--- src/rtl/sync_fifo.sv ---
// First-word-fall-through FIFO with valid/ready on both ends and a live occupancy count.
// Optional high-water mark register enabled by defining SYNC_FIFO_PEAK_EN.
module sync_fifo #(
    parameter int WIDTH      = 8,
    parameter int DEPTH_LOG2 = 4
) (
    input  logic                  clk_in,
    input  logic                  reset_in,
    output logic [DEPTH_LOG2:0]   depth_out,
    input  logic [WIDTH-1:0]      inputData_in,
    input  logic                  inputValid_in,
    output logic                  inputReady_out,
    output logic [WIDTH-1:0]      outputData_out,
    output logic                  outputValid_out,
    input  logic                  outputReady_in
`ifdef SYNC_FIFO_PEAK_EN
    ,
    output logic [DEPTH_LOG2:0]   peak_out,
    input  logic                  peakClear_in
`endif
);
    localparam int DEPTH = 1 << DEPTH_LOG2;
    localparam logic [DEPTH_LOG2:0] FULL = (DEPTH_LOG2+1)'(DEPTH);

    logic [WIDTH-1:0]      mem [DEPTH];
    logic [DEPTH_LOG2-1:0] wp, rp;
    logic [DEPTH_LOG2:0]   count;
    logic                  push, pop;

    // Handshakes derive only from registered count, so no input-to-output path exists.
    assign inputReady_out  = (count != FULL);
    assign outputValid_out = (count != '0);
    assign outputData_out  = mem[rp];
    assign depth_out       = count;

    assign push = inputValid_in  & inputReady_out;
    assign pop  = outputValid_out & outputReady_in;

    // Storage is intentionally not reset.
    always_ff @(posedge clk_in) begin
        if (push) mem[wp] <= inputData_in;
    end

    always_ff @(posedge clk_in or negedge reset_in) begin
        if (!reset_in) begin
            wp    <= '0;
            rp    <= '0;
            count <= '0;
        end else begin
            if (push) wp <= wp + 1'b1;
            if (pop)  rp <= rp + 1'b1;
            case ({push, pop})
                2'b10:   count <= count + 1'b1;
                2'b01:   count <= count - 1'b1;
                default: count <= count;
            endcase
        end
    end

`ifdef SYNC_FIFO_PEAK_EN
    logic [DEPTH_LOG2:0] peak;

    always_ff @(posedge clk_in or negedge reset_in) begin
        if (!reset_in)          peak <= '0;
        else if (peakClear_in)  peak <= count;
        else if (count > peak)  peak <= count;
    end

    assign peak_out = peak;
`endif

endmodule
--- config.mk ---
export PLATFORM = asap7
export DESIGN_NAME = sync_fifo
export DESIGN_NICKNAME = d
export VERILOG_FILES = /design/src/rtl/sync_fifo.sv
export SDC_FILE = /design/constraint.sdc
export NUM_CORES = 1
export LEC_CHECK = 0
export ABC_AREA = 1
export BUFFER_PORTS_ARGS = -buffer_cell BUFx2_ASAP7_75t_R
export CAP_MARGIN = 20
export CORE_MARGIN = 1
export CORE_UTILIZATION = 51
export CORNER = TC
export CTS_CLUSTER_DIAMETER = 40
export DETAILED_ROUTE_END_ITERATION = 10
export PLACE_DENSITY = 0.82
export SLEW_MARGIN = 5
export SYNTH_ARGS = -nofsm -noshare
export SYNTH_HDL_FRONTEND = slang
export SYNTH_SLANG_ARGS = --single-unit
--- constraint.sdc ---
# times in ps, capacitances in fF
create_clock -name clk_in -period 400 [get_ports clk_in]
set_clock_uncertainty 20 [all_clocks]
set_input_delay 20 -clock clk_in [delete_from_list [all_inputs] [get_ports clk_in]]
set_output_delay 20 -clock clk_in [all_outputs]
set_load 2 [all_outputs]
# Word-level counts from Yosys, hierarchy flattened
# Memory sizes are Yosys's and may differ from the RTL's.
# Cells that the tools add are included.
[op_classes]
add_sub_neg = 4
n_bitwise = 2
eq_ne = 3
reduce_logical = 2
n_mux = 3
[op_table]
columns = ["cell", "count"]
rows = [
  ["5-bit case mux with 2 select lines", 1],
  ["4-bit by 1-bit adder with 4-bit output (second input constant)", 2],
  ["5-bit by 1-bit adder with 5-bit output (second input constant)", 1],
  ["5-bit != test (second input constant)", 1],
  ["5-bit nonzero test", 1],
  ["5-bit by 1-bit subtractor with 5-bit output (second input constant)", 1],
  ["1-bit bitwise AND", 2],
  ["2-bit by 1-bit equality test with 1-bit output (second input constant)", 1],
  ["2-bit equality test (second input constant)", 1],
  ["1-bit 2-to-1 mux", 2],
  ["2-bit nonzero test", 1],
]
[word_totals]
mem_count = 1
ramBits = 128
output_inout_bits = 15
register_bits = 13
word_cells = 18
input_bits = 12
[mem_list]
columns = ["memory", "words", "width", "read_ports", "rd_ports_with_merged_regs", "wr", "line", "source"]
rows = [
  ["mem", 16, 8, 1, 0, 1, "25", "logic [WIDTH-1:0] mem [DEPTH];"],
]

# Logic depth before layout (Yosys ltp)
# Gate-level depths: netlist of run 1.
[depth]
depth_word = 4
mapped_depth = 14

# Least setup slack after synthesis of run 1
# No wires, ideal clock.
[synth_path]
path_type = "register to register"
from = "register count[3] (netlist: depth_out[3])"
to = "register count[3] (netlist: depth_out[3])"
arrival_time_ps = 405.0
setup_slack_ps = -47.2
stages_incl_launch_ff = 15
required_ps = 357.8
path_buffers = 1
cell_sequence = "DFFASRHQNx1 NAND2x2 NOR2x2 AOI21x1 BUFx6f INVx2 NAND2x1 INVx1 FAx1 INVx1 FAx1 XOR2x2 AND3x1 NOR2x1 NAND2x1"
[synth_via]
elab_chain_cells = 4
elab_cells_between_ends = 10
[synth_rtl]
columns = ["item", "line", "source"]
rows = [
  ["from (decl)", "27", "logic [DEPTH_LOG2:0] count;"],
  ["from (signal assigned)", "53", "2'b10: count <= count + 1'b1;"],
  ["from (signal assigned)", "54", "2'b01: count <= count - 1'b1;"],
  ["from (signal assigned)", "55", "default: count <= count;"],
  ["5-bit != test or 5-bit nonzero test (tied branches)", "31, 32", ""],
  ["1-bit bitwise AND (on tied branches)", "36, 37", ""],
  ["2-bit by 1-bit equality test with 1-bit output or 2-bit equality test (tied branches)", "52", "case ({push, pop})"],
  ["5-bit case mux with 2 select lines or 2-bit nonzero test (tied branches)", "-", ""],
]
# Several ways; a longest one is shown, not always the timed one.
# A chain may end at the register's enable or synchronous reset.

# Worst setup path after layout of run 1
[layout_path]
from = "register rp[0]"
to = "output outputData_out[2]"
[layout_via]
elab_chain_cells = 1
[layout_rtl]
columns = ["item", "line", "source"]
rows = [
  ["from (decl)", "26", "logic [DEPTH_LOG2-1:0] wp, rp;"],
  ["from (signal assigned)", "51", "if (pop) rp <= rp + 1'b1;"],
  ["memory read 16 x 8 bit", "-", ""],
  ["to (decl)", "13", "output logic [WIDTH-1:0] outputData_out,"],
]
# No other way between the ends.

==> results of run 1 <==
## power by group
part	total, mW	switching [mW]	internal [mW]	leakage [nW]
clock	0.418	0.169	0.249	7.61
sequential	0.894	0.0916	0.803	31.7
combinational	1.52	0.972	0.547	60.7
## flip-flops by register name, indices dropped and copies added (netlist names)
register and cells:
mem 128, depth_out 5, rp 4, wp 4
## stage by stage
| stage | instances | setup WS [ps] | hold slack, ps |
|---|---|---|---|
| finish | 1156 | 5.15 | 4.33 |
| CTS | 1153 | 1.58 | 1.10 |
| global route | 1156 | -1.82 | 4.29 |
| floorplan | 964 | -30.3 | -21.2 |
| global placement | 1078 | 10.7 | 6.93 |
| detailed placement | 1078 | 4.80 | 7.28 |
## tightest hold or removal path: cells and delay by family
family	cells	cell delay [ps]
xor+xnor	1	26
buf+inv	4	55
compound gates	2	22
## cell families (layout without fill, tap and decap cells)
family / Yosys count / count (layout) / share of synthesized area
AO/OA/AOI/OAI: 328 / 328 / 0.314
AND/OR/NAND/NOR: 260 / 260 / 0.206
buffers and inverters: 209 / 289 / 0.103
flip-flops: 141 / 141 / 0.358
XOR/XNOR: 11 / 11 / 0.0149
adder cells (fa/ha/maj): 2 / 2 / 0.00346
other: 1 / 13 / 0.000370
## cell type report
class	count	area (um^2)
Timing Repair Buffer	104	8.88
Inverter	153	6.95
Clock inverter	8	0.598
Multi-Input combinational cell	601	63.8
Fill cell	1125	98.4
Clock buffer	24	4.71
Sequential cell	141	42.3
Tie cell	13	0.569
Tap cell	112	3.27
## layer usage
layer	part of all wire	wire, um	track usage	vias up
M7	0	0	0	-
M6	0	0	0	0
M5	0.012	27	0.0173	0
M4	0.10	230	0.0199	37
M3	0.52	1180	0.199	417
M2	0.37	855	0.223	4421
M1	-	-	-	3145
## final timing paths
kind	to	slack (ps)
min in group asynchronous	depth_out[4]$_DFFE_PN0P_	12
max in group asynchronous	rp[2]$_DFFE_PN0P_	319
max reg2reg	depth_out[3]$_DFFE_PN0P_	11
max	outputData_out[2]	5
min	depth_out[4]$_DFFE_PN0P_	4
min reg2reg	mem[15][0]$_DFFE_PP_	32
## layout by cell type, fill, tap and decap left out, types with 20 or more instances in the layout
| cell | instances |
|---|---|
| BUFx2 | 69 |
| NAND2x2 | 20 |
| OAI21x1 | 170 |
| AO21x1 | 36 |
| AOI21x1 | 91 |
| NAND2x1 | 82 |
| DFFHQNx1 | 128 |
| NOR2x1 | 135 |
| OA21x2 | 24 |
| BUFx3 | 27 |
| INVx1 | 145 |
| BUFx10 | 21 |
## timing repair
item	CTS	global route
pin swaps	0	5
setup buffers	0	3
endpoints found under the hold margin	99	0
resized for setup	8	11
endpoints found under the setup margin	5	9
hold buffers	43	0
==> metrics.cfg, run 1 <==
[status]
status = complete, no violations

[clock_network]
clkLatencyLatePin_ps = 85
htreeDepth = 4
clockBufferDepth = 2
path_clk_slew_ps = 16
cts_tree = done
cts_made_buffers = 17
cts_sinks = 141
cts-root-buf = BUFx4

[sta]
setup_tns_ps = 0
finalSetupViolations = 0
slew_violations = 0
relSlewSlack = 0.602
period_share = 0.987
worstMarginPinSlew_ps = 127
hold_violations = 0
fmax_mhz = 2530
min_period_ps = 395

[setup_path]
cp_cell_sequence = INVx2, BUFx10, OA21x2, OAI21x1, AOI21x1, OAI21x1, NAND2x1, BUFx2
worst-path-buf-inv = 3
crit_path_start_kind = register
max_stage_delay_ps = 74
cp.arrival_ps = 355
startpoint = rp[0]$_DFFE_PN0P_
crit_path_end_kind = output pin
cpMostUsedCell = OAI21x1
cp_max_fo = 32
crit_required_ps = 360
cp.depth = 8
r2r_start = depth_out[2]$_DFFE_PN0P_
critPathSlowestCell = DFFASRHQNx1
reg2reg_depth = 13
crit_family = compound AO/OA/AOI/OAI gates
crit_type = reg -> out

[logic_synthesis]
synth_cells = 952
ys_warn_count = 1
yosys.area.top_type = DFFHQNx1
synth_top_area_share = 0.316
yosys-top-cells-area = DFFHQNx1 (32%), OAI21x1 (17%), NOR2x1 (10%), AOI21x1 (9.0%), NAND2x1 (6.1%)
syn_area_um2 = 118
synth_seq_cells = 141
yosysMostFrequentCell = OAI21x1
synthTopCellsByCount = OAI21x1 (170), INVx1 (146), NOR2x1 (137)
synth_ff_type = DFFHQNx1
seq_area_frac_synth = 0.358
avgSynthCellArea_um2 = 0.124
synth_cell_types = 32
synthArstFlopShare = 0.0922

[drt]
drt_wl_total_um = 2300
drt_iter0_markers = 191
antenna_left = 0
vias = 8020
drc = 0
via_per_inst = 6.94
routedWlPerCell_um = 1.99
drt_first_pass_iters = 4

[min_path]
holdCritPathClass = in -> reg
min_path_cells = 7
hold_start = inputValid_in

[global_routing]
grt_max_degree = 60
grt_pass1_wl_um = 3600
track_usage = 0.0949
grt.overflow.total = 0
grt_pass1_vias = 7221

[layout]
final_core_util = 0.571
n_antenna_cell = 0
nNetsFinal = 1045
drive_above_1_share = 0.202
finalInstanceArea_um2 = 131
syn_to_final_growth_pct = 10.9

[placement]
postPlaceCellArea_um2 = 122
gp_congestion = 0.542
io_buffer_count = 26
hpwl_um = 1530

[floorplanning]
row_count = 56
dieArea_um2 = 296
initial_core_util = 0.515
io_pins = 27
die_height_um = 17.2
core_area_um2 = 229
die_x_um = 17.2

[power_and_ir_drop]
leakage_nw = 99.9
cellPowerDensity_nw_per_um2 = 21600
ir_worst_vdd_uv = 5910
power_mw = 2.83

[job]
maxCapViolCount = 0

(Power assumes the default switching activity.)
==> inputs of run 2 (changes only) <==
- CELL_PAD_IN_SITES_DETAIL_PLACEMENT: default -> 1
- CELL_PAD_IN_SITES_GLOBAL_PLACEMENT: default -> 1
- CORE_UTILIZATION: 51 -> 45
- MAX_ROUTING_LAYER: default -> M5
- PLACE_DENSITY: 0.82 -> 0.88
==> run 2 against run 1 <==
Against the previous run: register-to-register slack got worse by 10 ps; setup slack worse by 4.2 ps; die area rose by 12%; combinational power rose by 4%; routed wire length is 16% higher; final cell count is 1.4% higher; count of clock-buffer cells in the layout shrank 1; sequential cell count unchanged; sequential power barely moved; critical endpoint is now mem[2][2]$_DFFE_PP_.
==> metrics.cfg, run 2 (synthesis gave the netlist of run 1 again) <==
[setup_path]
crit_path_start_kind = register
crit_family = buffers and inverters
max_stage_delay_ps = 71
crit_required_ps = 451
cp_max_fo = 11
worst-path-buf-inv = 5
startpoint = depth_out[4]$_DFFE_PN0P_
r2r_end = mem[2][2]$_DFFE_PP_
critPathSlowestCell = DFFASRHQNx1
crit_type = reg -> reg
cp_cell_sequence = INVx2, AOI21x1, BUFx3, BUFx3, AND2x2, BUFx6f, NAND2x2, NOR2x1, BUFx2, NOR2x1
reg2reg_depth = 10
r2r_start = depth_out[4]$_DFFE_PN0P_
cp.arrival_ps = 450
ff2ff_setup_slack_ps = 0.9
crit_path_end_kind = register
cp.depth = 10

[drt]
drt_wl_total_um = 2670
routedWlPerCell_um = 2.28
via_per_inst = 6.95
drt_first_pass_iters = 3
drt_iter0_markers = 104
vias = 8143
drc = 0
antenna_left = 0

[sta]
fmax_mhz = 2510
rsz0062_at_grt = true
period_share = 0.998
finalSetupViolations = 0
hold_violations = 0
worstMarginPinSlew_ps = 144
min_period_ps = 399
slew_violations = 0
relSlewSlack = 0.550

[clock_network]
cts-root-buf = BUFx4
clkLatencyLatePin_ps = 85
htreeDepth = 4
cts_tree = done
clockBufferDepth = 2
cts_made_buffers = 17
cts_sinks = 141
path_clk_slew_ps = 16

[global_routing]
grt_pass1_vias = 7780
grt.overflow.total = 0
track_usage = 0.128
grt_max_degree = 60
grt_pass1_wl_um = 4030

[floorplanning]
die_height_um = 18.2
row_count = 59
initial_core_util = 0.459
dieArea_um2 = 331
io_pins = 27
core_area_um2 = 257
die_x_um = 18.2

[status]
status = complete, no violations

[layout]
n_antenna_cell = 0
final_common_cell = OAI21x1
syn_to_final_growth_pct = 11.9
top_register = mem
fill_cells = 1748
drive_above_1_share = 0.212
multiInputGateArea_um2 = 63.9
finalNonFillerCells = 1172
seqCellArea_um2 = 42.3
mostFrequentLayoutCells = OAI21x1 (170), INVx1 (144), NOR2x1 (135)
largest_register_ffs = 128
nNetsFinal = 1056

[power_and_ir_drop]
cellPowerDensity_nw_per_um2 = 21700
leakage_nw = 101
power_mw = 2.87
ir_worst_vdd_uv = 6360

[placement]
io_buffer_count = 26
gp_congestion = 0.592
placed_cells_incl_taps = 1080
hpwl_um = 1660

[min_path]
hold_start = outputReady_in
holdCritPathClass = in -> reg
holdPathEnd = depth_out[4]$_DFFE_PN0P_
min_path_cells = 7

[job]
maxCapViolCount = 0

[run 2: where the power goes]
group	total, mW	switching [mW]	leakage [nW]	internal, mW
clock	0.394	0.172	6.93	0.222
combinational	1.58	1.01	62.7	0.569
sequential	0.893	0.0906	31.7	0.803
[run 2: how the worst max path moves through the flow]
| stage | end | slack [ps] |
|---|---|---|
| floorplan | depth_out[3]$_DFFE_PN0P_ | -30 |
| global placement | depth_out[3]$_DFFE_PN0P_ | 10 |
| detailed placement | depth_out[3]$_DFFE_PN0P_ | -3 |
| CTS | outputData_out[7] | -5 |
| global route | depth_out[3]$_DFFE_PN0P_ | -11 |
| finish | mem[2][2]$_DFFE_PP_ | 0.9 |
[run 2: tightest hold or removal path: cells and delay by family]
kind / cells / cell delay (ps)
AOI/OAI and AO/OA: 2 / 21
and+or+nand+nor: 1 / 12
buffers and inverters: 3 / 47
xor gates and xnor gates: 1 / 26
[run 2: per-stage QoR]
stage	setup TNS, ps	util	setup slack, ps	hold WS [ps]	instance area, um^2
3_3_place_gp	0	0.473	9.64	6.48	122
4_1_cts	-5.35	0.508	-5.35	0.442	131
3_5_place_dp	-2.61	0.473	-2.61	6.85	122
2_1_floorplan	-30.3	-	-30.3	-21.2	119
6_report	0	0.514	0.933	6.95	132
5_1_grt	-49.7	0.514	-10.6	6.00	132
[run 2: what timing repair did]
item / in CTS / in global routing
resized for setup: 9 / 11
setup buffers: 6 / 11
endpoints found under the setup margin: 9 / 16
hold buffers: 43 / 0
endpoints found under the hold margin: 106 / 0
cloned: 0 / 1
pin swaps: 4 / 17
[run 2: layout make-up]
class	instances	share of cell area
tap	118	0.0260
sequential	141	0.320
multi-input combinational	601	0.484
clock buffer	23	0.0321
clock inverter	8	0.00497
timing repair buffer	115	0.0764
tie	13	0.00430
inverter	153	0.0530
[run 2: metal layers]
| layer | vias to the layer above | wire, um | part of all wire | global-route usage |
|---|---|---|---|---|
| M1 | 3166 | - | - | - |
| M2 | 4582 | 1010 | 0.38 | 0.227 |
| M3 | 354 | 1400 | 0.53 | 0.211 |
| M4 | 41 | 212 | 0.079 | 0.0197 |
| M5 | 0 | 36 | 0.013 | 0.0166 |
| M6 | 0 | 0 | 0 | - |
| M7 | - | 0 | 0 | - |
==> inputs of run 3 (changes only) <==
- CORE_ASPECT_RATIO: default -> 0.8
==> run 3 against run 2 <==
Against the previous run: highest routed layer unchanged; die area rose by 0.13%; global-route usage rose by 0.77 points; maximum frequency barely moved; critical path depth rose by 3; sequential power barely moved; critical path type unchanged; power rose by 2.0%.
==> metrics.cfg, run 3 (synthesis gave the netlist of run 1 again) <==
[global_routing]
track_usage = 0.135
grt.overflow.total = 0
grt_max_degree = 60
grt_pass1_wl_um = 4250
grt_pass1_vias = 7870

[power_and_ir_drop]
cellPowerDensity_nw_per_um2 = 22100
ir_worst_vdd_uv = 5450
leakage_nw = 102

[clock_network]
cts-root-buf = BUFx4
cts_tree = done
cts_made_buffers = 17
cts_sinks = 141
clockBufferDepth = 2
htreeDepth = 4
path_clk_slew_ps = 15
clkLatencyLatePin_ps = 85

[layout]
fill_cells = 1678
multiInputGateArea_um2 = 63.8
n_antenna_cell = 0
finalInstanceArea_um2 = 132
mostFrequentLayoutCells = OAI21x1 (170), INVx1 (144), NOR2x1 (135)
top_register = mem
syn_to_final_growth_pct = 11.9
nNetsFinal = 1053
seqCellArea_um2 = 42.3
drive_above_1_share = 0.209
largest_register_ffs = 128
finalNonFillerCells = 1158
final_common_cell = OAI21x1

[sta]
slew_violations = 0
setup_tns_ps = 0
relSlewSlack = 0.596
min_period_ps = 399
fin_hold_ws_ps = 11.4
fmax_mhz = 2500
finalSetupViolations = 0
hold_violations = 0
worst_slack_ps = 0.713
rsz0062_at_grt = true
period_share = 0.998
worstMarginPinSlew_ps = 129

[floorplanning]
die_height_um = 16.5
core_area_um2 = 258
io_pins = 27
dieArea_um2 = 332
die_x_um = 20.1
row_count = 53
initial_core_util = 0.458

[drt]
drt_wl_total_um = 2840
drt_first_pass_iters = 3
drc = 0
vias = 8493
via_per_inst = 7.33
antenna_left = 0
drt_iter0_markers = 116
routedWlPerCell_um = 2.45

[setup_path]
cp.arrival_ps = 447
crit_path_start_kind = register
crit_path_end_kind = register
crit_family = simple AND/OR/NAND/NOR gates
worst-path-buf-inv = 3
max_stage_delay_ps = 71
crit_required_ps = 448
crit_type = reg -> reg
critPathSlowestCell = DFFASRHQNx1
cp_max_fo = 4
cp_cell_sequence = NAND2x2, NOR2x2, BUFx3, AOI21x1, NAND2x2, INVx3, FAx1, INVx1, FAx1, XOR2x2, AND3x1, NOR2x1, NAND2x1
ff2ff_setup_slack_ps = 0.7

[placement]
gp_congestion = 0.602
io_buffer_count = 26
placed_cells_incl_taps = 1074
postPlaceCellArea_um2 = 122
place_ws_ps = 2.00
hpwl_um = 1770

[job]
maxCapViolCount = 0

[min_path]
holdCritPathClass = in -> reg

[status]
status = complete, no violations

==> run 3: cell type report <==
class                           instances  share of cell area
Timing Repair Buffer                  112              0.0742
Clock buffer                           30              0.0418
Multi-Input combinational cell        601               0.483
Tie cell                               13             0.00430
Tap cell                              106              0.0234
Inverter                              153              0.0529
Clock inverter                          2             0.00110
Sequential cell                       141               0.320
==> run 3: path summary, 6_finish.rpt <==
path,cells past startpoint,from,endpoint
max,13,depth_out[3]$_DFFE_PN0P_,depth_out[3]$_DFFE_PN0P_
min,5,inputData_in[3],mem[13][3]$_DFFE_PP_
max reg2reg,13,depth_out[3]$_DFFE_PN0P_,depth_out[3]$_DFFE_PN0P_
min reg2reg,1,mem[15][6]$_DFFE_PP_,mem[15][6]$_DFFE_PP_
max in group asynchronous,7,reset_in,rp[0]$_DFFE_PN0P_
min in group asynchronous,7,reset_in,depth_out[4]$_DFFE_PN0P_
==> run 3: power breakdown <==
group / internal, mW / switching, mW
Combinational: 0.565 / 1.02
Clock: 0.279 / 0.166
Sequential: 0.803 / 0.0934
==> run 3: tightest hold or removal path: cells and delay by family <==
family / cells / cell delay [ps]
AO/OA/AOI/OAI: 1 / 15
buffers and inverters: 4 / 93
==> run 3: metal layers <==
layer / up-vias / track usage / part of all wire / wire [um]
M3: 463 / 0.216 / 0.50 / 1410
M2: 4833 / 0.248 / 0.38 / 1080
M7: - / - / 0 / 0
M5: 0 / 0.0154 / 0.011 / 31
M1: 3160 / - / - / -
M6: 0 / - / 0 / 0
M4: 37 / 0.0231 / 0.11 / 316
==> run 3: what timing repair did <==
action | in CTS | in global routing
gates resized for setup | 7 | 8
pin swaps | 0 | 10
gates cloned | 0 | 1
setup endpoints to repair | 8 | 9
endpoints found under the hold margin | 125 | 0
hold buffers | 43 | 0
setup buffers | 1 | 8
==> run 3: metrics by stage <==
step / total power, mW / util
after CTS: 2.88 / 0.508
after global routing: 3.02 / 0.512
after floorplan: 2.22 / -
after global placement: 2.40 / 0.473
final: 2.93 / 0.512
after detailed placement: 2.43 / 0.473
